==> config.mk <==
export PLATFORM = ihp-sg13g2
export DESIGN_NAME = booth_mul_sched
export DESIGN_NICKNAME = d
export VERILOG_FILES = /design/src/rtl/booth_mul_sched.sv
export SDC_FILE = /design/constraint.sdc
export NUM_CORES = 1
export LEC_CHECK = 0
export BUFFER_PORTS_ARGS = -buffer_cell sg13g2_buf_4
export CAP_MARGIN = 25
export CORE_ASPECT_RATIO = 1.2
export CORE_MARGIN = 20
export CORE_UTILIZATION = 40
export DETAILED_ROUTE_END_ITERATION = 10
export PLACE_DENSITY = 0.72
export SLEW_MARGIN = 40
export SYNTH_ARGS = -nofsm -noshare
export SYNTH_HDL_FRONTEND = slang
export SYNTH_SLANG_ARGS = --single-unit
==> constraint.sdc <==
create_clock -name clk -period 2.25 [get_ports clk]
set_clock_uncertainty 0.1 [all_clocks]
set_input_delay 0.225 -clock clk [delete_from_list [all_inputs] [get_ports clk]]
set_output_delay 0.225 -clock clk [all_outputs]
set_load 0.03 [all_outputs]
==> src/rtl/booth_mul_sched.sv <==
// rtl/booth_mul_sched.sv - round-robin scheduler sharing one sequential Booth multiplier
module booth_mul_sched #(
  parameter int N       = 4,
  parameter int IDW     = 2,
  parameter int TIMEOUT = 15
) (
  input  logic             clk,
  input  logic             rst_n,
  input  logic [N-1:0]     req,
  input  logic [6*N-1:0]   op_a,
  input  logic [6*N-1:0]   op_b,
  output logic [N-1:0]     gnt,
  output logic             busy,
  output logic             done,
  output logic [IDW-1:0]   done_id,
  output logic [11:0]      result,
  output logic             err,
  output logic [5:0]       mul_a,
  output logic [5:0]       mul_b,
  output logic             mul_load,
  input  logic [11:0]      mul_product,
  input  logic             mul_ready
);

  typedef enum logic [1:0] {S_IDLE, S_LOAD, S_WAIT} state_e;

  localparam int            CW       = $clog2(TIMEOUT + 1);
  localparam logic [CW-1:0] CNT_LAST = CW'(TIMEOUT - 1);

  state_e          state_q, state_d;
  logic [IDW-1:0]  rr_q, rr_d;
  logic [IDW-1:0]  win_q, win_d;
  logic [CW-1:0]   cnt_q, cnt_d;
  logic [N-1:0]    gnt_q, gnt_d;
  logic            busy_q, busy_d;
  logic            done_q, done_d;
  logic [IDW-1:0]  done_id_q, done_id_d;
  logic [11:0]     result_q, result_d;
  logic            err_q, err_d;
  logic [5:0]      mul_a_q, mul_a_d;
  logic [5:0]      mul_b_q, mul_b_d;
  logic            mul_load_q, mul_load_d;

  logic            found;
  logic [IDW-1:0]  pick;
  logic [5:0]      pick_a, pick_b;
  int              idx;

  // Round-robin pick: first active requester at or above the rr pointer, wrapping
  always_comb begin
    found  = 1'b0;
    pick   = '0;
    pick_a = '0;
    pick_b = '0;
    idx    = 0;
    for (int k = 0; k < N; k++) begin
      idx = int'(rr_q) + k;
      if (idx >= N) idx = idx - N;
      if (!found && req[idx]) begin
        found  = 1'b1;
        pick   = IDW'(idx);
        pick_a = op_a[6*idx +: 6];
        pick_b = op_b[6*idx +: 6];
      end
    end
  end

  // Next-state and registered-output logic; ready is only looked at in WAIT
  always_comb begin
    state_d    = state_q;
    rr_d       = rr_q;
    win_d      = win_q;
    cnt_d      = cnt_q;
    gnt_d      = gnt_q;
    busy_d     = busy_q;
    done_d     = 1'b0;
    done_id_d  = done_id_q;
    result_d   = result_q;
    err_d      = 1'b0;
    mul_a_d    = mul_a_q;
    mul_b_d    = mul_b_q;
    mul_load_d = 1'b0;
    case (state_q)
      S_IDLE: begin
        if (found) begin
          gnt_d      = '0;
          gnt_d[pick] = 1'b1;
          win_d      = pick;
          mul_a_d    = pick_a;
          mul_b_d    = pick_b;
          mul_load_d = 1'b1;
          busy_d     = 1'b1;
          state_d    = S_LOAD;
        end
      end
      S_LOAD: begin
        cnt_d   = '0;
        state_d = S_WAIT;
      end
      S_WAIT: begin
        cnt_d = cnt_q + 1'b1;
        if (mul_ready || (cnt_q == CNT_LAST)) begin
          result_d  = mul_ready ? mul_product : 12'h000;
          err_d     = ~mul_ready;
          done_d    = 1'b1;
          done_id_d = win_q;
          gnt_d     = '0;
          busy_d    = 1'b0;
          rr_d      = (win_q == IDW'(N - 1)) ? '0 : win_q + 1'b1;
          state_d   = S_IDLE;
        end
      end
      default: begin
        state_d = S_IDLE;
      end
    endcase
  end

  // State and output registers, cleared asynchronously
  always_ff @(posedge clk or negedge rst_n) begin
    if (!rst_n) begin
      state_q    <= S_IDLE;
      rr_q       <= '0;
      win_q      <= '0;
      cnt_q      <= '0;
      gnt_q      <= '0;
      busy_q     <= 1'b0;
      done_q     <= 1'b0;
      done_id_q  <= '0;
      result_q   <= '0;
      err_q      <= 1'b0;
      mul_a_q    <= '0;
      mul_b_q    <= '0;
      mul_load_q <= 1'b0;
    end else begin
      state_q    <= state_d;
      rr_q       <= rr_d;
      win_q      <= win_d;
      cnt_q      <= cnt_d;
      gnt_q      <= gnt_d;
      busy_q     <= busy_d;
      done_q     <= done_d;
      done_id_q  <= done_id_d;
      result_q   <= result_d;
      err_q      <= err_d;
      mul_a_q    <= mul_a_d;
      mul_b_q    <= mul_b_d;
      mul_load_q <= mul_load_d;
    end
  end

  assign gnt      = gnt_q;
  assign busy     = busy_q;
  assign done     = done_q;
  assign done_id  = done_id_q;
  assign result   = result_q;
  assign err      = err_q;
  assign mul_a    = mul_a_q;
  assign mul_b    = mul_b_q;
  assign mul_load = mul_load_q;

endmodule
==> results.cfg, run 1 <==
[clock_tree]
clk_pin_slew_ns = 0.05
root_buffer = buf_4
cts.sinks = 44
ctsResizeCount = 0
clkLatencyLatePin_ns = 0.23
cts_tree = built
holdBufCountCts = 0
postCtsSetupBuffers = 0
clock_path_buffers = 2
cts_buffers = 9
cts_max_level = 3

[floorplanning]
num_tap_cells = 0
io_pins = 101
die_area_um2 = 27900
row_count = 36
start_util_pct = 41.1
die_w_um = 156
dieHeight_um = 179
core_area_um2 = 15700

[setup_path]
r2r-start = rr_q[1]
startpoint = rr_q[1]
cp.arrival_ns = 1.75
cp_top_family = buffers and inverters
slowest_stage = dfrbpq_1
reg2regPathDepth = 8
max_stage_delay_ns = 0.23
path_cells = buf_1 -> buf_1 -> buf_1 -> mux2_1 -> mux2_1 -> a221oi_1 -> nor2b_1 -> a22oi_1
crit_path_max_fanout = 8
critical_path_class = flip-flop to flip-flop
critPathBufInv = 3
crit_top_cell = buf_1
start_kind = flip-flop
worst_ep_required_time_ns = 2.26
crit_cells = 8
end_kind = flip-flop

[global_route]
grt_pass1_vias = 3587
grt_pass1_wl_um = 24200
grt_overflow = 0
grt_max_degree = 9
track_usage_pct = 7.68
antenna_found_initial = 0

[routing]
vias = 3589
routedWlPerCell_um = 29.0
ant_nets = 0
drc = 0
via_per_inst = 6.65
wirelength_um = 15700
drtPass1Iterations = 4
drtIter0Drc = 210

[layout]
multiInputGateArea_um2 = 3520
nNetsFinal = 605
diodes = 0
syn_to_final_growth_pct = 21.6
nFillCells = 932
final_cells = 540
drive_above_1_share_pct = 23.0
utilization_pct = 49.9
register_area_um2 = 2160

[yosys]
ys_types = 34
synthCells = 418
syn_area_um2 = 6440
yosysWarnings = 1
seq_area_frac_synth_pct = 33.5
synth_seq_cells = 44
avgSynthCellArea_um2 = 15.4
synth_top_flop_cell = dfrbpq_1
synth_nets = 485

[timing]
max_clock_freq_mhz = 575
setup_violations = 0
slew_viol_final = 0
tightest_slew_ns = 0.397
hold_viol = 0
rsz0062_at_grt = no
period_needed_ns = 1.74
relSlewSlack_pct = 84.2
fin_setup_tns_ns = 0
final.period_utilization_pct = 77.2
drv_fanout = 0

[job]
drv_cap = 0

[power_and_ir_drop]
ir_drop_uv = 16500
p_per_area_nw_per_um2 = 554
p_leak_nw = 539

[min_path]
hold_path_depth = 2
hp-start = mul_ready
hp-class = primary input to flip-flop

[status]
status = complete, no violations

[placed_design]
place_congestion = 0.547
dp.cells = 527
hpwl_um = 12900
io_buffers = 100
## through the flow
step	cell area [um2]	setup slack [ns]	hold slack [ns]	total power [mW]
2_1_floorplan	6440	1.07	0.181	3.39
4_1_cts	7830	0.523	0.0205	4.35
6_report	7830	0.512	0.0312	4.33
3_5_place_dp	7670	0.541	0.192	4.01
3_3_place_gp	7670	0.606	0.184	3.97
5_1_grt	7830	0.400	0.0106	4.59
## area by class of cell
class,count,area share (%)
Multi-Input combinational cell,300,45.0
Sequential cell,44,27.5
Timing Repair Buffer,146,22.9
Inverter,37,2.69
Clock buffer,9,1.67
Clock inverter,4,0.278
## synth_stat cells, types with 7 or more instances
| master | count | area share [%] |
|---|---|---|
| a21oi_1 | 30 | 4.2 |
| a221oi_1 | 22 | 5.0 |
| a22oi_1 | 37 | 6.2 |
| and2_1 | 17 | 2.4 |
| buf_2 | 17 | 2.4 |
| buf_4 | 7 | 1.6 |
| buf_8 | 10 | 3.7 |
| dfrbpq_1 | 44 | 33 |
| inv_1 | 34 | 2.9 |
| mux2_1 | 31 | 8.7 |
| mux4_1 | 11 | 6.5 |
| nand2_1 | 22 | 2.5 |
| nand3_1 | 9 | 1.3 |
| nor2_1 | 23 | 2.6 |
| nor2b_1 | 22 | 3.1 |
| o21ai_1 | 34 | 4.8 |
## sequential cells by signal, indices dropped and copies added (netlist names), 4 cells and up
| signal | cells |
|---|---|
| result | 12 |
| cnt_q | 4 |
| gnt | 4 |
| mul_a | 6 |
| mul_b | 6 |
## where the power goes
part           switching [mW]  internal [mW]
clock                   0.176          0.152
sequential              0.150           1.53
combinational            1.24           1.08
## metal layers
layer / track usage, % / routed length [um]
Metal5: 0 / 0
Metal4: 0.0503 / 759
Metal3: 11.8 / 7160
Metal2: 19.9 / 7730
## cell families after synthesis
family / count (synthesis) / synth area share (%)
buffers and inverters: 74 / 11.8
AND/OR/NAND/NOR: 127 / 17.5
AO/OA/AOI/OAI: 130 / 21.7
flip-flops: 44 / 33.5
multiplexers: 42 / 15.3
XOR/XNOR: 1 / 0.226
## final timing paths
path,to,slack [ns]
setup / recovery,mul_a[3],0.51
hold / removal,err,0.03
hold reg to reg,gnt[3],0.21
setup reg to reg,mul_a[3],0.51
max in group asynchronous,mul_a[4],1.43
min in group asynchronous,cnt_q[3],0.11
## placed cells by master, fill, tap and decap left out, types with 5 or more instances in the layout
master    instances
dfrbpq_1         44
nor2_1           23
a21oi_1          30
a21o_1            5
nor2b_1          22
mux2_1           31
and2_1           17
a22oi_1          37
nand4_1           5
nand2b_1          6
buf_1            44
o21ai_1          34
buf_4           109
nand2_1          22
mux4_1           11
inv_1            38
a221oi_1         22
nand3_1           9
Power figures use the tool's default switching activity.
==> inputs of run 2 (changes only) <==
Settings changed: PLACE_DENSITY 0.72 to 0.75.
Clock period 2.25 ns to 1.4 ns, I/O delays scaled along.
==> results.cfg, run 2 (same netlist as run 1, synthesis figures left out) <==
[global_route]
antenna_found_initial = 0
track_usage_pct = 7.74
grt_overflow = 0
grtUsagemetal2_pct = 19.9
grt_pass1_wl_um = 24500
grt_use_metal4_pct = 0
grt_pass1_vias = 3644
grt_max_degree = 9
grt.busiest_layer = Metal2
grtUsagemetal3_pct = 12.0

[timing]
max_clock_freq_mhz = 736
setup_violations = 0
slew_viol_final = 0
relSlewSlack_pct = 84.5
setup_slack_ns = 0.0420
hold_viol = 0
period_needed_ns = 1.36
final.period_utilization_pct = 97.0
tightest_slew_ns = 0.389
drv_fanout = 0
holdWs_ns = 0.00640

[layout]
final_cell_mix = buf_4 (112), buf_1 (60), dfrbpq_1 (42), inv_1 (38), a22oi_1 (37)
multiInputGateArea_um2 = 3540
postLayoutCellArea_um2 = 8610
final_common_cell = buf_4
utilization_pct = 54.9
register_area_um2 = 2160
diodes = 0
syn_to_final_growth_pct = 33.7
nNetsFinal = 663
final_cells = 598
drive_above_1_share_pct = 27.3
nFillCells = 879
largest_reg_flops = 12

[job]
drv_cap = 0

[floorplanning]
die_area_um2 = 27900
start_util_pct = 41.1
dieHeight_um = 179
num_tap_cells = 0
die_w_um = 156
io_pins = 101
core_area_um2 = 15700
row_count = 36

[setup_path]
critPathBufInv = 2
start_kind = flip-flop
crit_path_max_fanout = 8
end_kind = flip-flop
slowest_stage = dfrbpq_2
path_cells = buf_8 -> nor2_1 -> a22oi_1 -> buf_8 -> a221oi_1 -> nor2b_2 -> a22oi_1
critical_path_class = flip-flop to flip-flop
cp.arrival_ns = 1.35
cp_top_family = compound AO/OA/AOI/OAI gates
max_stage_delay_ns = 0.22
worst_ep_required_time_ns = 1.39

[power_and_ir_drop]
p_per_area_nw_per_um2 = 872
p_sw_mw = 2.64
swShare_pct = 35.2
intPower_mw = 4.86
pwr-share-seq_pct = 36.1
pwr-share-comb_pct = 57.0
ir_drop_uv = 10400
pwr-share-clk_pct = 6.9
p_leak_nw = 507

[routing]
via_per_inst = 6.40
drt-metal2-wl_um = 8040
wirelength_um = 16200
dr_wl_metal4_um = 858
vias = 3827
drtIter0Drc = 247
drc = 0
routed-wl-metal3_um = 7260
drtPass1Iterations = 4
ant_nets = 0
routedWlPerCell_um = 27.0

[clock_tree]
clkLatencyLatePin_ns = 0.22
cts_tree = built
cts.sinks = 44
cts_buffers = 9
clock_path_buffers = 2
clk_pin_slew_ns = 0.05
cts_max_level = 3
root_buffer = buf_4

[placed_design]
io_buffers = 100
place_area_um2 = 8140
place_ws_ns = -0.0481
dp.cells = 566
hpwl_um = 13300
place_congestion = 0.545

[min_path]
hp-class = primary input to flip-flop

[status]
status = complete, no violations
run 2: area by class of cell:
type	instances	share of cell area, %
Inverter	37	2.49
Clock buffer	9	1.52
Timing Repair Buffer	204	29.5
Sequential cell	44	25.1
Clock inverter	4	0.253
Multi-Input combinational cell	300	41.1
run 2: path summary, 6_finish.rpt:
path | start | to | slack (ns) | cells past startpoint
max in group asynchronous | rst_n | cnt_q[0] | 0.79 | 3
hold / removal | mul_product[3] | result[3] | 0.006 | 3
min in group asynchronous | rst_n | result[0] | 0.02 | 1
hold reg to reg | gnt[3] | gnt[3] | 0.20 | 2
setup / recovery | rr_q[1] | mul_a[2] | 0.04 | 7
setup reg to reg | rr_q[1] | mul_a[2] | 0.04 | 7
run 2: per-layer routing:
layer | share of wire, % | vias to the layer above
Metal5 | 0 | -
Metal4 | 5.3 | 0
Metal3 | 45 | 154
Metal2 | 50 | 1758
Metal1 | - | 1915
run 2: repair_timing:
action,CTS,global route
pin swaps,1,12
hold buffers,9,0
setup buffers,1,9
setup endpoints to repair,13,13
hold endpoints to repair,9,0
resized for setup,4,15
run 2: worst register-to-register path: stages (launching register included):
cell and delay [ns]:
dfrbpq_2 0.22, buf_8 0.10, nor2_1 0.16, a22oi_1 0.18, buf_8 0.13, a221oi_1 0.19
nor2b_2 0.06, a22oi_1 0.08
run 2: power groups by stage:
stage,Clock [mW],Combinational [mW],Sequential [mW]
finish,0.515,4.28,2.71
global route,0.582,4.59,2.76
detailed placement,0,4.08,2.73
global placement,0,4.01,2.72
floorplan,0,2.41,3.03
CTS,0.529,4.12,2.71
run 2: metrics by stage:
step / power [mW] / setup TNS [ns]
2_1_floorplan: 5.44 / 0
3_3_place_gp: 6.73 / -0.0506
3_5_place_dp: 6.81 / -0.277
4_1_cts: 7.37 / 0
5_1_grt: 7.93 / -0.0478
6_report: 7.51 / 0
==> inputs of run 3 (changes only) <==
Settings changed: REMOVE_ABC_BUFFERS set to 1.
==> results.cfg, run 3 (same netlist as run 1, synthesis figures left out) <==
[setup_path]
critical_path_class = flip-flop to flip-flop
worst_ep_required_time_ns = 1.41
slowest_stage = dfrbpq_2
timing.rr.end = mul_b[1]
crit_path_max_fanout = 6
rrSetupSlack_ns = 0.06
end_kind = flip-flop
critPathBufInv = 2
r2r-start = rr_q[1]
cp_top_family = compound AO/OA/AOI/OAI gates
crit_top_cell = a22oi_1
max_stage_delay_ns = 0.22
start_kind = flip-flop
cp.arrival_ns = 1.35
reg2regPathDepth = 8
path_cells = buf_1 -> nor2_2 -> a22oi_1 -> buf_2 -> or2_1 -> nand4_1 -> a22oi_1 -> a22oi_1

[clock_tree]
cts_max_level = 3
root_buffer = buf_4
clk_pin_slew_ns = 0.05
clkLatencyLatePin_ns = 0.23
clock_path_buffers = 2
cts_tree = built
cts_buffers = 9
cts.sinks = 44

[routing]
drtIter0Drc = 165
wirelength_um = 16500
routedWlPerCell_um = 28.3
via_per_inst = 6.39
dr_wl_metal4_um = 663
routed-wl-metal3_um = 6940
drt-metal2-wl_um = 8890
vias = 3720
drtPass1Iterations = 4
drc = 0
ant_nets = 0

[floorplanning]
start_util_pct = 41.1
io_pins = 101
row_count = 36
dieHeight_um = 179
die_w_um = 156
num_tap_cells = 0
die_area_um2 = 27900
core_area_um2 = 15700

[job]
drv_cap = 0

[power_and_ir_drop]
p_leak_nw = 521
p_per_area_nw_per_um2 = 864
ir_drop_uv = 11300

[timing]
final.period_utilization_pct = 95.7
tightest_slew_ns = 0.282
max_clock_freq_mhz = 746
hold_viol = 0
setup_slack_ns = 0.0598
fin_setup_tns_ns = 0
relSlewSlack_pct = 88.8
slew_viol_final = 0
drv_fanout = 0
setup_violations = 0
period_needed_ns = 1.34

[layout]
syn_to_final_growth_pct = 30.4
nFillCells = 884
final_common_cell = buf_4
diodes = 0
drive_above_1_share_pct = 26.3
final_cell_mix = buf_4 (115), buf_1 (46), dfrbpq_1 (43), inv_1 (38), a22oi_1 (37)
largest_reg_flops = 12
nNetsFinal = 647
utilization_pct = 53.6

[placed_design]
place_ws_ns = -0.0145
hpwl_um = 13100
place_congestion = 0.538
io_buffers = 100

[global_route]
grt_max_degree = 9
track_usage_pct = 8.02
grt_pass1_wl_um = 25300
antenna_found_initial = 0
grt_overflow = 0
grt_pass1_vias = 3673

[status]
status = complete, no violations

[min_path]
hp-class = primary input to async pin
-- run 3: cell count changes in the layout (fill, tap and decap cells not counted), sizes merged --
cell         previous run  this run
dlygate4sd3             9        13
buf                   204       184
-- run 3: routing by layer --
layer / up-vias / global-route usage (%) / share of wire (%)
Metal5: - / 0 / 0
Metal4: 0 / 0.185 / 4.0
Metal3: 140 / 11.7 / 42
Metal2: 1698 / 21.5 / 54
Metal1: 1882 / - / -
-- run 3: area by class of cell --
cell class	instances	area, um2	area share [%]
clock buffer	9	131	1.56
timing repair buffer	188	2350	28.0
clock inverter	4	21.8	0.259
inverter	37	210	2.51
sequential	44	2160	25.7
multi-input combinational	300	3520	42.0
-- run 3: through the flow --
step           hold slack, ns  total power, mW  instance area [um2]  cells
3_5_place_dp            0.185             6.62                 7920    546
4_1_cts                0.0296             7.20                 8280    572
5_1_grt                0.0160             7.68                 8400    582
2_1_floorplan          0.0959             5.24                 5890    381
3_3_place_gp            0.178             6.53                 7920    546
6_report               0.0266             7.25                 8400    582
-- run 3: worst max-delay path by stage --
stage,start,to,cells after the start
2_1_floorplan,rr_q[0],mul_a[4],5
3_3_place_gp,rr_q[0],mul_b[4],7
3_5_place_dp,rr_q[1],mul_a[1],8
4_1_cts,rr_q[0],gnt[1],7
5_1_grt,rr_q[1],mul_a[3],7
6_report,rr_q[1],mul_b[1],8
-- run 3: repair_timing --
action / CTS / global route
endpoints found under the setup margin: 5 / 16
resized for setup: 2 / 12
hold buffers: 13 / 0
endpoints found under the hold margin: 13 / 0
setup buffers: 0 / 10
cloned: 0 / 0
pin swaps: 0 / 3
-- run 3: report_power, final --
part	internal, mW	switching, mW
combinational	1.97	2.03
clock	0.245	0.298
sequential	2.47	0.235
-- run 3: worst reg2reg max path, delay by kind of cell (launching register included) --
kind                   cells  stage delay [ns]
AO/OA/AOI/OAI              3             0.35
buffers and inverters      2             0.27
AND/OR/NAND/NOR            3             0.27
flip-flops                 1             0.22
